This design was run with modified .lib files in place of the original ASAP7 PDK's. Gate delays, capacitances and power were changed (see the excerpt below), so these are not the results of the original ASAP7. The PDK's .lef, .gds and wire RC files are unchanged.

### src/rtl/eic_pkg.sv
// Shared definitions for the external interrupt controller: register
// offsets, FSM state encoding and CTRL bit positions.
package eic_pkg;

  localparam int unsigned EIC_REG_W = 2;

  // Register offsets relative to BASE_ADDR
  localparam logic [EIC_REG_W-1:0] EIC_REG_CTRL  = 2'd0;
  localparam logic [EIC_REG_W-1:0] EIC_REG_MASK  = 2'd1;
  localparam logic [EIC_REG_W-1:0] EIC_REG_PEND  = 2'd2;
  localparam logic [EIC_REG_W-1:0] EIC_REG_CLAIM = 2'd3;

  // CTRL register bit positions
  localparam int unsigned EIC_CTRL_GE = 0;

  typedef enum logic [1:0] {
    EIC_ST_IDLE    = 2'd0,
    EIC_ST_REQ     = 2'd1,
    EIC_ST_SERVICE = 2'd2
  } eic_state_e;

endpackage

### src/rtl/eic_priority_select.sv
// Find-first-set over NUM_IRQ request bits, searching upward from start
// and wrapping around.
// Ports:
//   req      - candidate request vector
//   start    - index where the search begins (0 for fixed priority)
//   id_c     - first set index found (0 when none)
//   found_c  - at least one request bit set
module eic_priority_select #(
  parameter int unsigned NUM_IRQ = 8,
  parameter int unsigned ID_W    = $clog2(NUM_IRQ)
) (
  input  logic [NUM_IRQ-1:0] req,
  input  logic [ID_W-1:0]    start,
  output logic [ID_W-1:0]    id_c,
  output logic               found_c
);

  int unsigned idx;

  // Wrapping scan; the first hit from start wins
  always_comb begin
    id_c    = '0;
    found_c = 1'b0;
    idx     = 0;
    for (int unsigned i = 0; i < NUM_IRQ; i++) begin
      idx = 32'(start) + i;
      if (idx >= NUM_IRQ) idx = idx - NUM_IRQ;
      if (!found_c && req[ID_W'(idx)]) begin
        found_c = 1'b1;
        id_c    = ID_W'(idx);
      end
    end
  end

endmodule

### src/rtl/external_interrupt_controller.sv
// External interrupt controller: synchronizes NUM_IRQ async lines, detects
// rising edges into PEND, and delivers one interrupt at a time to the core
// through a request/acknowledge/EOI sequence. Memory-mapped on the IO bus.
// Optional: define EIC_ROUND_ROBIN_EN for rotating priority (search starts
// after the last acknowledged ID); otherwise the lowest index wins.
// Ports:
//   clk, rst_n            - clock, async active-low reset
//   irq_in                - async interrupt lines (rising edge significant)
//   int_req, int_id       - request and ID to the core
//   int_ack               - one-cycle acknowledge from the core
//   in_service            - high from acknowledge until EOI
//   io_en_r, io_en_w      - IO read / write strobes
//   io_address            - IO word address
//   io_data_w, io_data_r  - IO write data / registered read data
module external_interrupt_controller
  import eic_pkg::*;
#(
  parameter int unsigned NUM_IRQ   = 8,
  parameter int unsigned ID_W      = $clog2(NUM_IRQ),
  parameter logic [29:0] BASE_ADDR = 30'h3FFF_FFF0
) (
  input  logic               clk,
  input  logic               rst_n,
  input  logic [NUM_IRQ-1:0] irq_in,
  output logic               int_req,
  output logic [ID_W-1:0]    int_id,
  input  logic               int_ack,
  output logic               in_service,
  input  logic               io_en_r,
  input  logic               io_en_w,
  input  logic [29:0]        io_address,
  input  logic [31:0]        io_data_w,
  output logic [31:0]        io_data_r
);

  logic [NUM_IRQ-1:0] sync1, sync2, hist, rise;
  logic [NUM_IRQ-1:0] mask, pend, eligible, w1c_clr, ack_clr;
  logic               ge;
  logic [29:0]        offset;
  logic               addr_hit, wr_en, rd_en, eoi;
  logic [EIC_REG_W-1:0] reg_sel;
  logic [31:0]        rd_data;
  logic [ID_W-1:0]    start_idx, sel_id;
  logic               sel_found;
  eic_state_e         state, state_n;
  logic               int_req_n, in_service_n;
  logic [ID_W-1:0]    int_id_n;
  logic               unused_data_w;

  assign unused_data_w = ^io_data_w;

  // Address decode: only offsets 0..3 from BASE_ADDR respond
  assign offset   = io_address - BASE_ADDR;
  assign addr_hit = (offset < 30'd4);
  assign reg_sel  = offset[EIC_REG_W-1:0];
  assign wr_en    = io_en_w & addr_hit;
  assign rd_en    = io_en_r & addr_hit;
  assign eoi      = wr_en && (reg_sel == EIC_REG_CLAIM);
  assign w1c_clr  = (wr_en && (reg_sel == EIC_REG_PEND)) ? io_data_w[NUM_IRQ-1:0] : '0;

  // Two-flop synchronizer plus history flop for edge detection
  always_ff @(posedge clk or negedge rst_n) begin
    if (!rst_n) begin
      sync1 <= '0;
      sync2 <= '0;
      hist  <= '0;
    end else begin
      sync1 <= irq_in;
      sync2 <= sync1;
      hist  <= sync2;
    end
  end

  assign rise = sync2 & ~hist;

  // CTRL and MASK registers
  always_ff @(posedge clk or negedge rst_n) begin
    if (!rst_n) begin
      ge   <= 1'b0;
      mask <= '0;
    end else if (wr_en) begin
      if (reg_sel == EIC_REG_CTRL) ge   <= io_data_w[EIC_CTRL_GE];
      if (reg_sel == EIC_REG_MASK) mask <= io_data_w[NUM_IRQ-1:0];
    end
  end

  // Pending bits: a new edge beats any same-cycle clear
  always_ff @(posedge clk or negedge rst_n) begin
    if (!rst_n) pend <= '0;
    else        pend <= (pend & ~(w1c_clr | ack_clr)) | rise;
  end

  assign eligible = ge ? (pend & mask) : '0;

`ifdef EIC_ROUND_ROBIN_EN
  logic [ID_W-1:0] last_id;

  // Last acknowledged ID; reset value makes the first search start at 0
  always_ff @(posedge clk or negedge rst_n) begin
    if (!rst_n)                              last_id <= ID_W'(NUM_IRQ - 1);
    else if (state == EIC_ST_REQ && int_ack) last_id <= int_id;
  end

  assign start_idx = (last_id == ID_W'(NUM_IRQ - 1)) ? '0 : last_id + ID_W'(1);
`else
  assign start_idx = '0;
`endif

  eic_priority_select #(
    .NUM_IRQ (NUM_IRQ),
    .ID_W    (ID_W)
  ) u_select (
    .req     (eligible),
    .start   (start_idx),
    .id_c    (sel_id),
    .found_c (sel_found)
  );

  // FSM and output registers
  always_ff @(posedge clk or negedge rst_n) begin
    if (!rst_n) begin
      state      <= EIC_ST_IDLE;
      int_req    <= 1'b0;
      int_id     <= '0;
      in_service <= 1'b0;
    end else begin
      state      <= state_n;
      int_req    <= int_req_n;
      int_id     <= int_id_n;
      in_service <= in_service_n;
    end
  end

  // Next state; int_req rises one cycle after the ID is latched
  always_comb begin
    state_n      = state;
    int_req_n    = int_req;
    int_id_n     = int_id;
    in_service_n = in_service;
    ack_clr      = '0;
    case (state)
      EIC_ST_IDLE: begin
        int_req_n = 1'b0;
        if (sel_found) begin
          int_id_n = sel_id;
          state_n  = EIC_ST_REQ;
        end
      end
      EIC_ST_REQ: begin
        if (int_ack) begin
          ack_clr[int_id] = 1'b1;
          in_service_n    = 1'b1;
          int_req_n       = 1'b0;
          state_n         = EIC_ST_SERVICE;
        end else if (!ge || !mask[int_id]) begin
          int_req_n = 1'b0;
          state_n   = EIC_ST_IDLE;
        end else begin
          int_req_n = 1'b1;
        end
      end
      EIC_ST_SERVICE: begin
        int_req_n = 1'b0;
        if (eoi) begin
          in_service_n = 1'b0;
          state_n      = EIC_ST_IDLE;
        end
      end
      default: begin
        int_req_n = 1'b0;
        state_n   = EIC_ST_IDLE;
      end
    endcase
  end

  // Register read mux
  always_comb begin
    rd_data = '0;
    case (reg_sel)
      EIC_REG_CTRL:  rd_data = {31'd0, ge};
      EIC_REG_MASK:  rd_data = 32'(mask);
      EIC_REG_PEND:  rd_data = 32'(pend);
      EIC_REG_CLAIM: rd_data = {in_service, {(31 - ID_W){1'b0}}, int_id};
      default:       rd_data = '0;
    endcase
  end

  always_ff @(posedge clk or negedge rst_n) begin
    if (!rst_n)     io_data_r <= '0;
    else if (rd_en) io_data_r <= rd_data;
  end

endmodule

### config.mk
export PLATFORM = asap7
export DESIGN_NAME = external_interrupt_controller
export DESIGN_NICKNAME = d
export VERILOG_FILES = /design/src/rtl/eic_pkg.sv /design/src/rtl/eic_priority_select.sv /design/src/rtl/external_interrupt_controller.sv
export SDC_FILE = /design/constraint.sdc
export NUM_CORES = 1
export LEC_CHECK = 0
export BUFFER_PORTS_ARGS = -buffer_cell BUFx4_ASAP7_75t_R
export CORE_UTILIZATION = 40
export CORNER = WC
export DETAILED_ROUTE_END_ITERATION = 6
export GPL_ROUTABILITY_DRIVEN = 0
export PLACE_DENSITY = 0.75
export RECOVER_POWER = 25
export SLEW_MARGIN = 20
export SYNTH_ARGS = -nofsm -noshare
export SYNTH_HDL_FRONTEND = slang
export SYNTH_SLANG_ARGS = --single-unit
export WC_NLDM_LIB_FILES = /design/modified/asap7sc7p5t_AO_RVT_SS_nldm_211120.lib /design/modified/asap7sc7p5t_INVBUF_RVT_SS_nldm_220122.lib /design/modified/asap7sc7p5t_OA_RVT_SS_nldm_211120.lib /design/modified/asap7sc7p5t_SIMPLE_RVT_SS_nldm_211120.lib /design/modified/asap7sc7p5t_SEQ_RVT_SS_nldm_220123.lib
### constraint.sdc
# times in ps, capacitances in fF
create_clock -name clk -period 787 [get_ports clk]
set_clock_uncertainty 5 [all_clocks]
set_input_delay 157.4 -clock clk [delete_from_list [all_inputs] [get_ports clk]]
set_output_delay 157.4 -clock clk [all_outputs]
set_load 5 [all_outputs]
### asap7_excerpts/config.mk
# From asap7/config.mk (excerpt)
# A value set with ?= is a default, which the design's own settings replace.
export DONT_USE_CELLS          = *x1p*_ASAP7* *xp*_ASAP7*
export DONT_USE_CELLS          += SDF* ICG*
export MIN_ROUTING_LAYER       ?= M2
export MIN_CLK_ROUTING_LAYER   ?= M4
export MAX_ROUTING_LAYER       ?= M7
### asap7_excerpts/tech.lef
# From asap7/lef/asap7_tech_1x_201209.lef (excerpt)
LAYER M2
  TYPE ROUTING ;
  DIRECTION HORIZONTAL ;
  WIDTH 0.018 ;
  PITCH 0.045 0.036 ;
END M2
LAYER M3
  TYPE ROUTING ;
  DIRECTION VERTICAL ;
  PITCH 0.036 ;
  WIDTH 0.018 ;
END M3
LAYER M4
  TYPE ROUTING ;
  DIRECTION HORIZONTAL ;
  PITCH 0.048 ;
  WIDTH 0.024 ;
END M4
LAYER M5
  TYPE ROUTING ;
  DIRECTION VERTICAL ;
  PITCH 0.048 ;
  WIDTH 0.024 ;
END M5
LAYER M6
  TYPE ROUTING ;
  DIRECTION HORIZONTAL ;
  PITCH 0.064 ;
  WIDTH 0.032 ;
END M6
LAYER M7
  TYPE ROUTING ;
  DIRECTION VERTICAL ;
  PITCH 0.064 ;
  WIDTH 0.032 ;
  TYPE ROUTING ;
  DIRECTION VERTICAL ;
END M7
# From asap7/lef/asap7sc7p5t_28_R_1x_220121a.lef (excerpt)
SITE asap7sc7p5t
  CLASS CORE ;
  SIZE 0.054 BY 0.270 ;
END asap7sc7p5t
### asap7_excerpts/setRC.tcl
# From asap7/setRC.tcl (excerpt)
# Resistance in kohm and capacitance in fF, per um of wire. Final timing uses extracted values instead.
set_layer_rc -layer M2 -resistance 4.62311E-02 -capacitance 1.84542E-01
set_layer_rc -layer M3 -resistance 3.63251E-02 -capacitance 1.53955E-01
set_layer_rc -layer M4 -resistance 2.03083E-02 -capacitance 1.89434E-01
set_layer_rc -layer M5 -resistance 1.93005E-02 -capacitance 1.71593E-01
set_layer_rc -layer M6 -resistance 1.18619E-02 -capacitance 1.76146E-01
set_layer_rc -layer M7 -resistance 1.25311E-02 -capacitance 1.47030E-01
set_wire_rc -signal -resistance 3.23151E-02 -capacitance 1.73323E-01
set_wire_rc -clock -resistance 5.13971E-02 -capacitance 1.44549E-01
### asap7_excerpts/modified/cells.lib
/* Modified .lib (not the original ASAP7 values) */
/* Excerpt of the modified library that the flow read. Cells: for some kinds of gate, the type with
   the most instances after synthesis of run 1. Some cells of the worst setup path after layout of
   run 1 are included. Some of that path's arcs have their delay table, with only the index points
   near the path's slews and loads. Of an arc's conditions, only those that set its delay on the
   path are kept. Further tables are examples, with their first few index points only. Units and
   nominal conditions, the same in each file, are given once. Everything else is left out. */
/* /design/modified/asap7sc7p5t_AO_RVT_SS_nldm_211120.lib (modified) */
library (asap7sc7p5t_AO_RVT_SS_nldm_211120) {
  delay_model : table_lookup;
  capacitive_load_unit (1,ff);
  leakage_power_unit : "1pW";
  time_unit : "1ps";
  voltage_unit : "1V";
  nom_voltage : 0.63;
  lu_table_template (delay_template_7x7_x1) {
    variable_1 : input_net_transition;
    variable_2 : total_output_net_capacitance;
  }
  cell (AO21x1_ASAP7_75t_R) {
    area : 0.08748;
    leakage_power () {
      value : 1244.54;
    }
    pin (Y) {
      direction : output;
      function : "(A1 * A2) + (B)";
      max_capacitance : 46.08;
    }
    pin (A1) {
      direction : input;
      capacitance : 0.40646;
    }
    pin (A2) {
      direction : input;
      capacitance : 0.417319;
    }
    pin (B) {
      direction : input;
      capacitance : 0.418021;
    }
  }
  cell (AO221x1_ASAP7_75t_R) {
    area : 0.1458;
    pin (Y) {
      direction : output;
      function : "(A1 * A2) + (B1 * B2) + (C)";
      max_capacitance : 46.08;
      timing () {
        related_pin : "B1";
        timing_sense : positive_unate;
        timing_type : combinational;
        when : "(A1 * !A2 * B2 * !C)";
        cell_rise (delay_template_7x7_x1) {
          index_1 ("40, 80, 160");
          index_2 ("0.72, 1.44");
          values ( \
            "50.5079, 57.1196", \
            "62.4254, 69.2707", \
            "79.2286, 86.4099" \
          );
        }
      }
    }
    pin (A1) {
      direction : input;
      capacitance : 0.345352;
    }
    pin (A2) {
      direction : input;
      capacitance : 0.319688;
    }
    pin (B1) {
      direction : input;
      capacitance : 0.382088;
    }
    pin (B2) {
      direction : input;
      capacitance : 0.356338;
    }
    pin (C) {
      direction : input;
      capacitance : 0.353837;
    }
  }
}
/* /design/modified/asap7sc7p5t_INVBUF_RVT_SS_nldm_220122.lib (modified) */
library (asap7sc7p5t_INVBUF_RVT_SS_nldm_211120) {
  lu_table_template (delay_template_7x7_x1) {
    variable_1 : input_net_transition;
    variable_2 : total_output_net_capacitance;
  }
  power_lut_template (power_template_7x7_x1) {
    variable_1 : input_transition_time;
    variable_2 : total_output_net_capacitance;
  }
  cell (BUFx2_ASAP7_75t_R) {
    area : 0.0729;
    leakage_power () {
      value : 3017.44;
    }
    pin (Y) {
      direction : output;
      function : "A";
      max_capacitance : 92.16;
      internal_power () {
        related_pin : "A";
        rise_power (power_template_7x7_x1) {
          index_1 ("5, 10");
          index_2 ("1.44, 2.88, 5.76");
          values ( \
            "0.128718, 0.134581, 0.139169", \
            "0.126939, 0.132605, 0.137242" \
          );
        }
      }
    }
    pin (A) {
      direction : input;
      capacitance : 0.349485;
    }
  }
  cell (BUFx4_ASAP7_75t_R) {
    area : 0.10206;
    pin (Y) {
      direction : output;
      function : "A";
      max_capacitance : 184.32;
      timing () {
        related_pin : "A";
        timing_sense : positive_unate;
        timing_type : combinational;
        cell_rise (delay_template_7x7_x1) {
          index_1 ("5, 10, 20");
          index_2 ("2.88, 5.76, 11.52");
          values ( \
            "37.5343, 44.2096, 55.7591", \
            "39.4723, 46.1835, 57.7257", \
            "43.5434, 50.2389, 61.7673" \
          );
        }
      }
    }
    pin (A) {
      direction : input;
      capacitance : 0.352856;
    }
  }
  cell (INVx1_ASAP7_75t_R) {
    area : 0.04374;
    leakage_power () {
      value : 693.015;
    }
    pin (Y) {
      direction : output;
      function : "!A";
      max_capacitance : 46.08;
      timing () {
        related_pin : "A";
        timing_sense : negative_unate;
        timing_type : combinational;
        cell_rise (delay_template_7x7_x1) {
          index_1 ("5, 10, 20");
          index_2 ("0.72, 1.44, 2.88");
          values ( \
            "9.24051, 13.5997, 22.2072", \
            "10.8861, 15.2753, 23.8927", \
            "14.1453, 18.6268, 27.2635" \
          );
        }
      }
      internal_power () {
        related_pin : "A";
        rise_power (power_template_7x7_x1) {
          index_1 ("5, 10, 20");
          index_2 ("0.72, 1.44, 2.88");
          values ( \
            "0.163952, 0.166483, 0.168282", \
            "0.159265, 0.162873, 0.164994", \
            "0.153895, 0.156389, 0.159047" \
          );
        }
      }
    }
    pin (A) {
      direction : input;
      capacitance : 0.428287;
    }
  }
}
/* /design/modified/asap7sc7p5t_OA_RVT_SS_nldm_211120.lib (modified) */
library (asap7sc7p5t_OA_RVT_SS_nldm_211120) {
  lu_table_template (delay_template_7x7_x1) {
    variable_1 : input_net_transition;
    variable_2 : total_output_net_capacitance;
  }
  cell (OA211x2_ASAP7_75t_R) {
    area : 0.11664;
    pin (Y) {
      direction : output;
      function : "(A1 * B * C) + (A2 * B * C)";
      max_capacitance : 92.16;
      timing () {
        related_pin : "C";
        timing_sense : positive_unate;
        timing_type : combinational;
        when : "(A1 * A2 * B)";
        cell_fall (delay_template_7x7_x1) {
          index_1 ("5, 10, 20");
          index_2 ("1.44, 2.88, 5.76");
          values ( \
            "51.4361, 57.3085, 66.4769", \
            "52.907, 58.7489, 67.913", \
            "56.0379, 61.8895, 71.0085" \
          );
        }
      }
    }
    pin (A1) {
      direction : input;
      capacitance : 0.475144;
    }
    pin (A2) {
      direction : input;
      capacitance : 0.505473;
    }
    pin (B) {
      direction : input;
      capacitance : 0.383189;
    }
    pin (C) {
      direction : input;
      capacitance : 0.393914;
    }
  }
  cell (OA21x2_ASAP7_75t_R) {
    area : 0.10206;
    leakage_power () {
      value : 2021.5;
    }
    pin (Y) {
      direction : output;
      function : "(A1 * B) + (A2 * B)";
      max_capacitance : 92.16;
    }
    pin (A1) {
      direction : input;
      capacitance : 0.538655;
    }
    pin (A2) {
      direction : input;
      capacitance : 0.57007;
    }
    pin (B) {
      direction : input;
      capacitance : 0.558188;
    }
  }
}
/* /design/modified/asap7sc7p5t_SIMPLE_RVT_SS_nldm_211120.lib (modified) */
library (asap7sc7p5t_SIMPLE_RVT_SS_nldm_211120) {
  lu_table_template (delay_template_7x7_x1) {
    variable_1 : input_net_transition;
    variable_2 : total_output_net_capacitance;
  }
  cell (AND2x2_ASAP7_75t_R) {
    area : 0.08748;
    leakage_power () {
      value : 2890.83;
    }
    pin (Y) {
      direction : output;
      function : "(A * B)";
      max_capacitance : 92.16;
    }
    pin (A) {
      direction : input;
      capacitance : 0.366947;
    }
    pin (B) {
      direction : input;
      capacitance : 0.402118;
    }
  }
  cell (AND3x1_ASAP7_75t_R) {
    area : 0.08748;
    pin (Y) {
      direction : output;
      function : "(A * B * C)";
      max_capacitance : 46.08;
      timing () {
        related_pin : "C";
        timing_sense : positive_unate;
        timing_type : combinational;
        cell_rise (delay_template_7x7_x1) {
          index_1 ("10, 20, 40");
          index_2 ("2.88, 5.76");
          values ( \
            "46.8871, 64.1453", \
            "48.7496, 66.0199", \
            "52.1869, 69.4593" \
          );
        }
      }
    }
    pin (A) {
      direction : input;
      capacitance : 0.449908;
    }
    pin (B) {
      direction : input;
      capacitance : 0.419129;
    }
    pin (C) {
      direction : input;
      capacitance : 0.418481;
    }
  }
  cell (NAND2x1_ASAP7_75t_R) {
    area : 0.08748;
    leakage_power () {
      value : 1560.45;
    }
    pin (Y) {
      direction : output;
      function : "(!A) + (!B)";
      max_capacitance : 46.08;
      timing () {
        related_pin : "A";
        timing_sense : negative_unate;
        timing_type : combinational;
        cell_rise (delay_template_7x7_x1) {
          index_1 ("80, 160, 320");
          index_2 ("2.88, 5.76");
          values ( \
            "46.1851, 62.0638", \
            "62.8376, 84.3837", \
            "86.0073, 115.281" \
          );
        }
      }
    }
    pin (A) {
      direction : input;
      capacitance : 0.813911;
    }
    pin (B) {
      direction : input;
      capacitance : 0.813511;
    }
  }
  cell (NOR2x1_ASAP7_75t_R) {
    area : 0.08748;
    leakage_power () {
      value : 1825.92;
    }
    pin (Y) {
      direction : output;
      function : "(!A * !B)";
      max_capacitance : 46.08;
      timing () {
        related_pin : "A";
        timing_sense : negative_unate;
        timing_type : combinational;
        cell_rise (delay_template_7x7_x1) {
          index_1 ("5, 10");
          index_2 ("0.72, 1.44, 2.88");
          values ( \
            "9.2035, 12.2726, 18.3437", \
            "10.2807, 13.3725, 19.4686" \
          );
        }
      }
    }
    pin (A) {
      direction : input;
      capacitance : 0.695752;
    }
    pin (B) {
      direction : input;
      capacitance : 0.707184;
    }
  }
  cell (OR2x2_ASAP7_75t_R) {
    area : 0.08748;
    leakage_power () {
      value : 2981.03;
    }
    pin (Y) {
      direction : output;
      function : "(A) + (B)";
      max_capacitance : 92.16;
      timing () {
        related_pin : "A";
        timing_sense : positive_unate;
        timing_type : combinational;
        cell_rise (delay_template_7x7_x1) {
          index_1 ("5, 10");
          index_2 ("1.44, 2.88, 5.76");
          values ( \
            "23.8542, 28.7064, 37.4884", \
            "25.5762, 30.4238, 39.2334" \
          );
        }
      }
    }
    pin (A) {
      direction : input;
      capacitance : 0.435191;
    }
    pin (B) {
      direction : input;
      capacitance : 0.447875;
    }
  }
  cell (TIEHIx1_ASAP7_75t_R) {
    area : 0.04374;
    leakage_power () {
      value : 1.63635;
    }
    pin (H) {
      direction : output;
      function : "1";
    }
  }
  cell (XNOR2x2_ASAP7_75t_R) {
    area : 0.16038;
    leakage_power () {
      value : 3050.36;
    }
    pin (Y) {
      direction : output;
      function : "(A * B) + (!A * !B)";
      max_capacitance : 92.16;
      timing () {
        related_pin : "B";
        timing_sense : negative_unate;
        timing_type : combinational;
        when : "!A";
        cell_fall (delay_template_7x7_x1) {
          index_1 ("20, 40");
          index_2 ("1.44, 2.88, 5.76");
          values ( \
            "54.273, 59.703, 68.4759", \
            "59.5244, 64.9634, 73.728" \
          );
        }
      }
    }
    pin (A) {
      direction : input;
      capacitance : 0.830016;
    }
    pin (B) {
      direction : input;
      capacitance : 0.790088;
    }
  }
}
/* /design/modified/asap7sc7p5t_SEQ_RVT_SS_nldm_220123.lib (modified) */
library (asap7sc7p5t_SEQ_RVT_SS_nldm_220123) {
  lu_table_template (delay_template_7x7) {
    variable_1 : input_net_transition;
    variable_2 : total_output_net_capacitance;
  }
  power_lut_template (passive_power_template_7x1) {
    variable_1 : input_transition_time;
  }
  cell (DFFASRHQNx1_ASAP7_75t_R) {
    area : 0.37908;
    leakage_power () {
      value : 5085.58;
    }
    pin (QN) {
      direction : output;
      function : "IQN";
      max_capacitance : 46.08;
      timing () {
        related_pin : "CLK";
        timing_sense : non_unate;
        timing_type : rising_edge;
        cell_rise (delay_template_7x7) {
          index_1 ("5, 10, 20");
          index_2 ("0.72, 1.44");
          values ( \
            "73.1488, 81.0356", \
            "74.9355, 82.8366", \
            "78.5423, 86.451" \
          );
        }
      }
    }
    pin (CLK) {
      direction : input;
      capacitance : 0.420963;
      internal_power () {
        when : "(!D * !RESETN * !SETN * !QN)";
        rise_power (passive_power_template_7x1) {
          index_1 ("5, 10, 20");
          values ( \
            "0.216513, 0.21491, 0.21237" \
          );
        }
      }
    }
    pin (D) {
      direction : input;
      capacitance : 0.511977;
    }
    pin (RESETN) {
      direction : input;
      capacitance : 0.682904;
    }
    pin (SETN) {
      direction : input;
      capacitance : 0.995618;
    }
    ff (IQN,IQNN) {
      clear : "!SETN";
      clocked_on : "CLK";
      next_state : "!D";
      preset : "!RESETN";
    }
  }
}
The following results are with the modified .lib, not the original.
Word-level counts from Yosys, hierarchy flattened
Cells that the tools add are included.

word-level totals
  flip-flop bits (word level) = 80
  input bits = 75
  output and inout bits = 37
  logic and storage cells = 96

cells by class
  add/sub/neg operators = 1
  $lt $le $gt $ge = 3
  equality and inequality tests = 9
  multiplexer cells = 35
  bitwise logic cells = 9
  reduce and logical (&&, ||, !) cells = 28

operator list
  cell                                                                                 number
  32-bit one-hot mux with 4 select lines                                               1
  8-bit 2-to-1 mux                                                                     4
  30-bit by 3-bit less-than comparator with 1-bit output, second input constant        1
  30-bit subtractor, second input constant                                             1
  8-bit AND                                                                            3
  1-bit 2-to-1 mux                                                                     16
  8-bit inverter                                                                       2
  8-bit bitwise OR                                                                     2
  2-bit 2-to-1 mux                                                                     6
  3-bit 2-to-1 mux                                                                     4
  1-bit logical AND                                                                    10
  1-bit zero test                                                                      9
  2-bit == test, second input constant                                                 3
  2-bit inequality test, second input constant                                         3
  2-bit one-hot mux with 3 select lines                                                1
  2-bit AND reduction                                                                  3
  3-bit AND reduction                                                                  2
  2-bit by 1-bit == test with 1-bit output, second input constant                      2
  2-bit zero test                                                                      2
  3-bit by 4-bit less-than comparator with 1-bit output, second input constant         1
  1-bit binary-select mux with 3-bit select                                            1
  1-bit demux with 3-bit select                                                        1
  3-bit by 1-bit greater-or-equal comparator with 1-bit output, second input constant  1
  3-bit inequality test, second input constant                                         1
  4 further kinds                                                                      5

Longest topological paths before layout
Gate-level depths: netlist of run 1.

  word-level depth = 26
  gate-level depth with buffers = 10
  mapped depth without buffers = 7

Cells and area by module
From an unflattened synthesis of run 1, not the netlist that was laid out.

unflattened totals
  cells, all modules = 496
  area total of the unflattened synthesis = 62.913 um^2

by module, submodules not included
  module                         instances  cells an instance  area an instance (um^2)
  external_interrupt_controller  1          369                49.907
  eic_priority_select            1          127                13.005

Worst setup path before layout of run 1
OpenSTA, ideal clock, no wires.

  kind = input port to flip-flop
  from = input io_address[9]
  to = register io_data_r[31]
  setup time = 32.3 ps
  arrival = 528.7 ps
  data required time = 749.7 ps
  path slack = 221.0 ps
  stages = 9
  buffers on the path = 2
  path through = AND4x1 AND3x4 BUFx6f AND5x1 OR3x1 AND5x2 AND5x1 AO21x1 BUFx3

on the way
  cells in the longest elaborated chain, start to end = 3

RTL lines
  what                                                    RTL line                              RTL
  start: declaration                                      external_interrupt_controller.sv:31   input logic [29:0] io_address,
  30-bit subtractor                                       external_interrupt_controller.sv:53   assign offset = io_address - BASE_ADDR;
  30-bit by 3-bit less-than comparator with 1-bit output  external_interrupt_controller.sv:54   assign addr_hit = (offset < 30'd4);
  1-bit AND                                               external_interrupt_controller.sv:57   assign rd_en = io_en_r & addr_hit;
  end signal: assignment                                  external_interrupt_controller.sv:190  else if (rd_en) io_data_r <= rd_data;
  end: declaration                                        external_interrupt_controller.sv:33   output logic [31:0] io_data_r

Every way passes these cells.
A chain may end at the register's enable or synchronous reset.

Worst setup path in the final report of run 1
  from = input io_address[15]
  to = register pend[5]

on the way
  cells in the longest elaborated chain, start to end = 9

RTL lines
  what                                                    RTL line                             RTL
  30-bit subtractor                                       external_interrupt_controller.sv:53
  30-bit by 3-bit less-than comparator with 1-bit output  external_interrupt_controller.sv:54
  1-bit AND                                               external_interrupt_controller.sv:56  assign wr_en = io_en_w & addr_hit;
  1-bit logical AND                                       external_interrupt_controller.sv:59  assign w1c_clr = (wr_en && (reg_sel == EIC_REG_PEND)) ? io_data_w[NUM_IRQ-1:0] : '0;
  8-bit 2-to-1 mux                                        external_interrupt_controller.sv:59
  8-bit bitwise OR                                        external_interrupt_controller.sv:90  else pend <= (pend & ~(w1c_clr | ack_clr)) | rise;
  8-bit inverter                                          external_interrupt_controller.sv:90
  8-bit AND                                               external_interrupt_controller.sv:90
  8-bit bitwise OR                                        external_interrupt_controller.sv:90
  end signal: assignment                                  external_interrupt_controller.sv:90
  end: declaration                                        external_interrupt_controller.sv:37  logic [NUM_IRQ-1:0] mask, pend, eligible, w1c_clr, ack_clr;

Every way passes these cells.

Cells and area after synthesis of run 1, for the excerpt's cell types
instances and area
  cell                           number  area of all instances (um^2)
  INVx1                          65      2.843
  DFFASRHQNx1                    57      21.608
  BUFx2                          34      2.479
  AO21x1                         24      2.100
  NAND2x1                        21      1.837
  AND2x2                         19      1.662
  AND3x1                         17      1.487
  OA21x2                         16      1.633
  AO221x1                        8       1.166
  NOR2x1                         7       0.612
  OR2x2                          7       0.612
  OA211x2                        4       0.467
  XNOR2x2                        3       0.481
  TIEHIx1                        1       0.044
  types not in the excerpt (22)  95      11.635
  total                          378     50.666

Cell delays on the worst setup path of the routed design of run 1
Loads are pin plus wire capacitance. Wire resistance can move a delay away from a plain table lookup.

launch
  kind = input port to flip-flop
  input arrival = 157.4 ps

arc by arc
  cell     pins   edges       input wire delay (ps)  input transition (ps)  load capacitance (fF)  cell delay (ps)
  BUFx4    A->Y   rise->rise  0.0                    0.2                    3.92                   37.9
  AND3x1   C->Y   rise->rise  0.5                    27.6                   2.92                   50.2
  AND5x1   E->Y   rise->rise  0.1                    46.2                   1.03                   61.8
  XNOR2x2  B->Y   rise->fall  0.1                    26.5                   0.48                   52.4
  OA211x2  C->Y   fall->fall  0.0                    13.6                   0.83                   51.5
  AND5x2   D->Y   fall->fall  0.1                    19.5                   15.63                  72.9
  NAND2x1  A->Y   fall->rise  3.2                    85.6                   5.53                   61.7
  AO221x1  B1->Y  rise->rise  1.6                    83.5                   0.86                   64.5

end of the path
  arrival = 616.0 ps
  data required time = 846.9 ps
  path slack = 231.0 ps

The following results are with the modified .lib, not the original.
==> metrics, run 1 <==
status=finished with violations; failing checks=max-slew violations; Int Pwr=80.9 uW; routed vias/inst=6.46; # nets final=557; WS Path Type=in -> reg; std cell rows=41; CP endpoint kind=flop; DRC Markers=0; vias in the first global route=3,465; Yosys warning count=1; M4 Wirelength=78 um; final count of pins violating max slew=58; setup tns final=0 ps; CTS root buf=BUFx4; Startpoint Class=input pin; total grt overflow=0; max frequency=1800 MHz; Post-CTS Hold Buffers=0; critical path arrival=616 ps; Final Hold Vio Count=0; cells after synthesis=378; Clock Power Share=0.401; Skew-Pair Late Insertion Delay=96 ps; LEAKAGE=782 nW; first-pass GRT wire length=1.55 mm; total CTS buffers=9; cell taking the most area after synthesis=DFFASRHQNx1; Pre-antenna DRT Iters=3; Max H-tree Level=3; Post-Syn Area=50.7 um2; simple-gate portion of the synthesized area=0.215; TritonCTS clock tree=done; Synth-to-Final Area Change=20.3%; largest net degree at the start of global routing=58; FF+latch count, synth=57; Fin Hold WS=54.1 ps; largest cells by area after synthesis=DFFASRHQNx1, INVx1, BUFx2, AOI21x1, AO21x1; Crit path required time=847 ps; combinational power share=0.164; share of layout cells above drive strength 1=0.279; # Post-CTS Setup Buffers=0; RSZ-0062 raised after global routing=no; pre-CTS setup slack=136 ps; Core Area=124 um2; Worst-Margin Slew=405 ps; XOR/XNOR Fraction of Synth Area=0.0161; antenna viol nets, final=0; post-cts sizing count=0; final setup margin=231 ps; switch share=0.306; Compound-Gate Fraction of Synth Area=0.205; Final setup violation count=0; worst-path fanout max=24; M3 WL=460 um; Clock Pin Slew Worst Setup and Hold Paths=35 ps; Synth top cells by count=INVx1, DFFASRHQNx1, BUFx2; cell chain of the critical path=BUFx4, AND3x1, AND5x1, XNOR2x2, OA211x2, AND5x2, NAND2x1, AO221x1; slowest stage delay, CP=73 ps; fraction of the mapped netlist area in adder cells=0; ys async rst share=1.00; WL/cell=1.69 um; vias post-DR=3,675; Sw Pwr=36.0 uW; DPL Wire Length=772 um; CTS Buffer Depth=2; # IOs=112; top-area cell type share of the netlist area=0.426; IO buf count=64; power per cell area=1930 nW/um2; worst vdd ir=0.853 mV; M2 Routed Length=341 um; Final Cycle Share=0.707; Max Cap Viol=0; library cells used by synthesis=36; die area=176 um2; main flop type after synthesis=DFFASRHQNx1; Critical-path top delay cell=AND5x2; Max-Slew Margin vs Limit=-0.265; final wirelength=964 um; chip height=13.3 um; share of the yosys chip area belonging to registers=0.426; Sink Count=57; ant diodes=0; syn_area_per_cell=0.134 um2; # fillers=650; worst min path class=reg -> reg; part of the power in registers=0.435; Iter 0 DRT Violations=49; Starting Density=0.409; crit path time final=556 ps; die width=13.3 um; largest family of logic cells by synthesized area=simple AND/OR/NAND/NOR gates; most common cell in the netlist=INVx1; total track usage=0.0670
==> stage by stage <==
step                instances  total power, mW  utilization  area (um2)
global placement          553           0.0715        0.477        59.0
finish                    569            0.118        0.492        60.9
detailed placement        553           0.0718        0.477        59.0
CTS                       569            0.119        0.493        61.0
global route              569            0.122        0.492        60.9
floorplan                 456           0.0657            -        54.1
==> cell families after synthesis <==
| family | Yosys count |
|---|---|
| compound gates | 91 |
| xor+xnor | 5 |
| buf+inv | 114 |
| flops | 57 |
| other cells | 2 |
| simple gates | 109 |
==> metal layers <==
layer  global-route usage  vias to the layer above  share of wire
M1                      -                     1381              -
M2                  0.140                     1968           0.35
M3                  0.130                      243           0.48
M4                 0.0241                       83          0.081
M5                 0.0371                        0          0.086
M6                      0                        0              0
M7                      0                        -              0
==> worst max-delay path: cells and delay by family <==
| family | cells | cell delay (ps) |
|---|---|---|
| and+or+nand+nor | 4 | 247 |
| AOI/OAI and AO/OA | 2 | 116 |
| xor gates and xnor gates | 1 | 52 |
| buffers and inverters | 1 | 38 |
==> layout by cell type, fill, tap and decap left out, drive strengths merged <==
cell type and instances:
CKINVDC 2, AND5 10, OA22 1, BUF 73, INV 70, OAI22 6, XNOR2 4, OAI21 2
AOI211 2, TIELO 23, AND2 19, NAND2 21, DFFASRHQN 57, OR3 2, OR2 7, AO32 6
AO221 8, TIEHI 57, AND4 18, XOR2 1, AO22 2, AOI21 19, AND3 18, OA21 16
AO21 24, OA211 4, OR4 6, NOR3 1, NOR2 7, AO31 1
==> state kept, by name, indices dropped and copies added, names as in the netlist <==
register,cells
ge,1
hist,8
in_service,1
int_id,3
int_req,1
io_data_r,9
mask,8
pend,8
state,2
sync1,8
sync2,8
==> final cells by class <==
| class | instances | area [um2] | share of cell area |
|---|---|---|---|
| clock inverters | 7 | 1.06 | 0.0175 |
| well taps | 82 | 2.39 | 0.0392 |
| inverters | 65 | 2.84 | 0.0467 |
| multi-input cells | 205 | 22.1 | 0.363 |
| repair buffers | 64 | 6.50 | 0.107 |
| tie cells | 80 | 3.50 | 0.0574 |
| clock buffers | 9 | 0.919 | 0.0151 |
| flip-flops and latches | 57 | 21.6 | 0.355 |
==> power by group through the flow <==
stage	clock network, mW	registers, mW	logic (mW)
2_1_floorplan	0	0.0526	0.0131
3_3_place_gp	0	0.0526	0.0189
3_5_place_dp	0	0.0526	0.0192
4_1_cts	0.0481	0.0512	0.0192
5_1_grt	0.0503	0.0513	0.0203
6_report	0.0472	0.0513	0.0193
==> path summary, 6_finish.rpt <==
check / start / end / slack [ps] / cells past startpoint
max in group asynchronous: rst_n / mask[2] / 547 / 1
hold / removal: sync1[3] / sync2[3] / 54 / 1
setup reg to reg: pend[3] / int_id[1] / 392 / 7
min in group asynchronous: rst_n / sync1[6] / 153 / 1
setup / recovery: io_address[15] / pend[5] / 231 / 8
hold reg to reg: sync1[3] / sync2[3] / 54 / 1
Note: power is estimated with default switching activity, not from simulation.
==> run 2: changes to the inputs <==
==> constraint.sdc (replaced) <==
# times in ps, capacitances in fF
create_clock -name clk -period 558 [get_ports clk]
set_clock_uncertainty 5 [all_clocks]
set_input_delay 111.6 -clock clk [delete_from_list [all_inputs] [get_ports clk]]
set_output_delay 111.6 -clock clk [all_outputs]
set_load 5 [all_outputs]
The following results are with the modified .lib, not the original.
==> run 2 against run 1 <==
Against the previous run:
- flip-flop and latch count unchanged
- the run still ends with max-slew violations unresolved
- setup slack got worse by 170 ps
- critical endpoint is now pend[1]
- wire length increased by 1.8%
- non-clock buffer count increased by 21
- critical path type unchanged
- utilization increased by 2.5 points
- first-iteration DRC count increased by 69%
- combinational power increased by 56%
==> metrics, run 2 (synthesis results as in run 1) <==
Crit path required time=619 ps (-228 ps); largest net degree at the start of global routing=58 (unchanged); status=finished with violations; WL/cell=1.66 um (-1.9%); Sink Count=57 (unchanged); vias in the first global route=3,602 (+4.0%); std cell rows=41 (unchanged); Startpoint Class=input pin; die area=176 um2 (unchanged); Final Cycle Share=0.883; Pre-antenna DRT Iters=4 (+1); DRC Markers=0 (unchanged); final count of pins violating max slew=58 (unchanged); Starting Density=0.409 (unchanged); worst vdd ir=1.50 mV (+76%); CTS root buf=BUFx4; CTS Buffer Depth=2 (unchanged); post-cts sizing count=0 (unchanged); Max H-tree Level=3 (unchanged); Worst Hold Launch=irq_in[2]; antenna viol nets, final=0 (unchanged); # fillers=663 (+2.0%); Core Area=124 um2 (unchanged); crit path time final=493 ps; fin area=64.0 um2 (+5.0%); vias post-DR=3,716 (+1.1%); Hold Path Depth=1 (unchanged); ant diodes=0 (unchanged); failing checks=max-slew violations; # Post-CTS Setup Buffers=0 (unchanged); critical path arrival=553 ps (-63 ps); # nets final=578 (+3.8%); total CTS buffers=9 (unchanged); final wirelength=981 um (+1.8%); share of layout cells above drive strength 1=0.309 (+0.0298); LEAKAGE=923 nW (+18%); power per cell area=2630 nW/um2 (+36%); Final setup violation count=0 (unchanged); max frequency=2030 MHz; die width=13.3 um (unchanged); most frequent cells in the layout=BUFx4, INVx1, DFFASRHQNx1, TIEHIx1, AO21x1; Worst-Margin Slew=407 ps (+2.54 ps); Pwr Total=169 uW (+43%); RR Endpoint=int_id[2]; RSZ-0062 raised after global routing=no; first-pass GRT wire length=1.59 mm (+2.3%); Synth-to-Final Area Change=26.3%; TritonCTS clock tree=done; chip height=13.3 um (unchanged); routed vias/inst=6.30 (-2.5%); number of flip-flops in the largest register=9 (unchanged); total track usage=0.0693 (+0.00231); Post-DP Area=62.0 um2 (+5.2%); worst min path class=in -> reg; worst-path fanout max=18 (-25%); Clock Pin Slew Worst Setup and Hold Paths=35 ps (about the same); Max Cap Viol=0 (unchanged); pre-CTS setup slack=-38.5 ps (-174 ps); CP endpoint kind=flop; most common cell after layout, fill and taps aside=BUFx4; total grt overflow=0 (unchanged); Post-CTS Hold Buffers=0 (unchanged); Iter 0 DRT Violations=83 (+69%); WS Path Type=in -> reg; worst reg-to-reg setup slack=158 ps (-234 ps); IO buf count=64 (unchanged); R2R depth=7 (unchanged); DPL Wire Length=801 um (+3.8%); Max-Slew Margin vs Limit=-0.273 (-0.00793); Largest Register=io_data_r; # IOs=112 (unchanged); final setup margin=65.5 ps (-165 ps); Min-Delay Endpoint=sync1[2]; Skew-Pair Late Insertion Delay=96 ps (about the same); reg2reg start=pend[3]; Final Hold Vio Count=0 (unchanged); Fin Hold WS=22.9 ps (-31.1 ps)
run 2: per-stage QoR:
| stage | instances | utilization | setup TNS, ps |
|---|---|---|---|
| after detailed placement | 574 | 0.501 | -657 |
| final | 590 | 0.517 | 0 |
| after CTS | 590 | 0.517 | 0 |
| after global routing | 590 | 0.517 | 0 |
| after global placement | 574 | 0.501 | -595 |
| after floorplan | 456 | - | 0 |
run 2: final cells by class:
class                           instances  area, um2  area share
Multi-Input combinational cell        205       22.1       0.345
Sequential cell                        57       21.6       0.338
Timing Repair Buffer                   85       9.56       0.149
Tie cell                               80       3.50      0.0547
Inverter                               65       2.84      0.0444
Tap cell                               82       2.39      0.0374
Clock inverter                          7       1.06      0.0166
Clock buffer                            9      0.919      0.0144
run 2: where the power goes:
part           switching, mW  leakage (nW)  internal (mW)  total [mW]
Combinational         0.0155           714         0.0140      0.0301
Clock                 0.0351          34.1         0.0310      0.0661
Sequential          0.000415           175         0.0716      0.0722
run 2: layer usage:
layer	wire (um)	vias up	global-route usage
M7	0	-	0
M6	0	0	0
M5	74	0	0.0359
M4	83	76	0.0256
M3	484	248	0.136
M2	338	1968	0.144
M1	-	1424	-
run 2: worst max path at each step:
stage                        start       endpoint  slack (ps)  depth (start not counted)
finish              io_address[11]        pend[1]          65                          8
global route        io_address[11]        pend[1]          56                          8
CTS                 io_address[11]        pend[1]          65                          8
detailed placement  io_address[11]        pend[1]         -39                          8
global placement    io_address[11]        pend[7]         -32                          8
floorplan            io_address[9]  io_data_r[31]          38                          9
run 2: critical path: stages:
cell and delay, ps:
BUFx4 33, AND4x2 58, AND5x1 58, XNOR2x2 53, OA211x2 52, AND5x2 67
NAND2x1 54, AO221x1 62
==> run 3: changes to the inputs <==
--- a/config.mk
+++ b/config.mk
@@ -6,11 +6,13 @@
 export NUM_CORES = 1
 export LEC_CHECK = 0
 export BUFFER_PORTS_ARGS = -buffer_cell BUFx4_ASAP7_75t_R
-export CORE_UTILIZATION = 40
+export CELL_PAD_IN_SITES_DETAIL_PLACEMENT = 2
+export CELL_PAD_IN_SITES_GLOBAL_PLACEMENT = 2
+export CORE_UTILIZATION = 34
 export CORNER = WC
 export DETAILED_ROUTE_END_ITERATION = 6
 export GPL_ROUTABILITY_DRIVEN = 0
-export PLACE_DENSITY = 0.75
+export PLACE_DENSITY = 0.92
 export RECOVER_POWER = 25
 export SLEW_MARGIN = 20
 export SYNTH_ARGS = -nofsm -noshare
The following results are with the modified .lib, not the original.
==> run 3 against run 2 <==
Against the previous run:
- the flow still finishes with violations (max-slew violations)
- via count rose by 2.7%
- highest routed layer unchanged
- wire length increased by 26%
- maximum frequency is 0.49% lower
==> metrics, run 3 (synthesis results as in run 1) <==
status=finished with violations; failing checks=max-slew violations; pre-CTS setup slack=-37.3 ps (+1.25 ps); Post-DP Area=61.9 um2 (-0.19%); Hold Path Depth=1 (unchanged); placed cells=578 (+0.70%); share of layout cells above drive strength 1=0.306 (-0.00273); worst vdd ir=0.850 mV (-43%); critical path arrival=554 ps (about the same); CTS root buf=BUFx4; total grt overflow=0 (unchanged); Core Util, Final=0.443 (-0.0745); Sink Count=57 (unchanged); Worst-Margin Slew=407 ps (-0.526 ps); ant diodes=0 (unchanged); std cell rows=44 (+7.3%); Post-CTS Hold Buffers=0 (unchanged); power per cell area=2660 nW/um2 (+1.2%); Max-Slew Margin vs Limit=-0.272 (+0.00164); worst min path class=in -> reg; largest net degree at the start of global routing=58 (unchanged); Core Area=144 um2 (+17%); Startpoint Class=input pin; Final setup violation count=0 (unchanged); # nets final=576 (-0.35%); routed vias/inst=6.43 (+2.0%); reg2reg start=pend[3]; vias post-DR=3,817 (+2.7%); Fin Hold WS=22.2 ps (-0.746 ps); total CTS buffers=9 (unchanged); Max H-tree Level=3 (unchanged); max frequency=2020 MHz (-0.49%); RR Endpoint=int_id[2]; CTS Buffer Depth=2 (unchanged); final setup margin=63.0 ps (-2.44 ps); CP endpoint kind=flop; Clock Pin Slew Worst Setup and Hold Paths=37 ps (+2 ps); IO buf count=64 (unchanged); LEAKAGE=915 nW (-0.88%); RSZ-0062 raised after global routing=no; crit path launch=io_address[11]; most frequent cells in the layout=BUFx4, INVx1, DFFASRHQNx1, TIEHIx1, AO21x1; M2 Routed Length=443 um (+31%); Largest Register=io_data_r; final wirelength=1.23 mm (+26%); antenna viol nets, final=0 (unchanged); most common cell after layout, fill and taps aside=BUFx4; DPL Wire Length=974 um (+22%); Pre-antenna DRT Iters=4 (unchanged); crit path time final=495 ps (+2.44 ps); Synth-to-Final Area Change=26.1%; worst reg-to-reg setup slack=151 ps (-7 ps); WL/cell=2.08 um (+25%); WS Path Type=in -> reg; Worst Hold Launch=irq_in[0]; Skew-Pair Late Insertion Delay=96 ps (about the same); total track usage=0.0761 (+0.00685); Max Cap Viol=0 (unchanged); number of flip-flops in the largest register=9 (unchanged); post-cts sizing count=0 (unchanged); die width=14.2 um (+7.2%); # IOs=112 (unchanged); M3 WL=622 um (+29%); vias in the first global route=3,954 (+9.8%); # Post-CTS Setup Buffers=0 (unchanged); Crit path required time=617 ps (about the same); crit path capture=pend[5]; TritonCTS clock tree=done; fin area=63.9 um2 (-0.16%); M4 Wirelength=85 um (+2.4%); Pwr Total=170 uW (+0.99%); chip height=14.2 um (+7.2%); die area=202 um2 (+15%); final instance count without filler cells=594 (+0.68%); worst-path fanout max=15 (-3); DRC Markers=0 (unchanged); Iter 0 DRT Violations=102 (+23%); Final Hold Vio Count=0 (unchanged); first-pass GRT wire length=1.94 mm (+22%); final count of pins violating max slew=58 (unchanged); R2R depth=7 (unchanged); Starting Density=0.351 (-0.0584); Final Cycle Share=0.887 (+0.00438); setup tns final=0 ps (unchanged)
[run 3: changes by cell type in the layout (fill, tap and decap cells not counted)]
cell          delta
CKINVDCx6p67     +1
CKINVDCx5p33     -1
INVx5            -1
INVx4            +1
BUFx6f           -2
[run 3: power breakdown]
group          switching, mW  internal (mW)  total [mW]
registers           0.000489         0.0716      0.0723
logic                 0.0159         0.0137      0.0303
clock network         0.0364         0.0312      0.0676
total                 0.0528          0.116       0.170
[run 3: layer usage]
| layer | share of wire | vias to the layer above | global-route usage |
|---|---|---|---|
| M6 | 0 | 0 | 0 |
| M3 | 0.50 | 195 | 0.164 |
| M7 | 0 | - | 0 |
| M5 | 0.067 | 0 | 0.0278 |
| M2 | 0.36 | 2127 | 0.154 |
| M4 | 0.069 | 76 | 0.0233 |
| M1 | - | 1419 | - |
[run 3: worst min-delay path by stage]
stage,to,slack [ps]
final,sync1[0],22
after global placement,sync2[0],58
after detailed placement,sync2[6],60
after floorplan,sync2[0],58
after CTS,sync1[1],20
after global routing,sync1[6],15
[run 3: final cells by class]
class,instances,area [um2]
fillers,931,80.5
tie cells,80,3.50
multi-input cells,205,22.1
repair buffers,83,9.27
inverters,65,2.84
flip-flops and latches,57,21.6
clock buffers,9,0.919
clock inverters,7,1.08
well taps,88,2.57
[run 3: worst max-delay path: stages]
cell and delay, ps:
BUFx4 34, AND4x2 59, AND5x1 59, XNOR2x2 54, OA211x2 52, AND5x2 64, NAND2x1 55, AO221x1 62
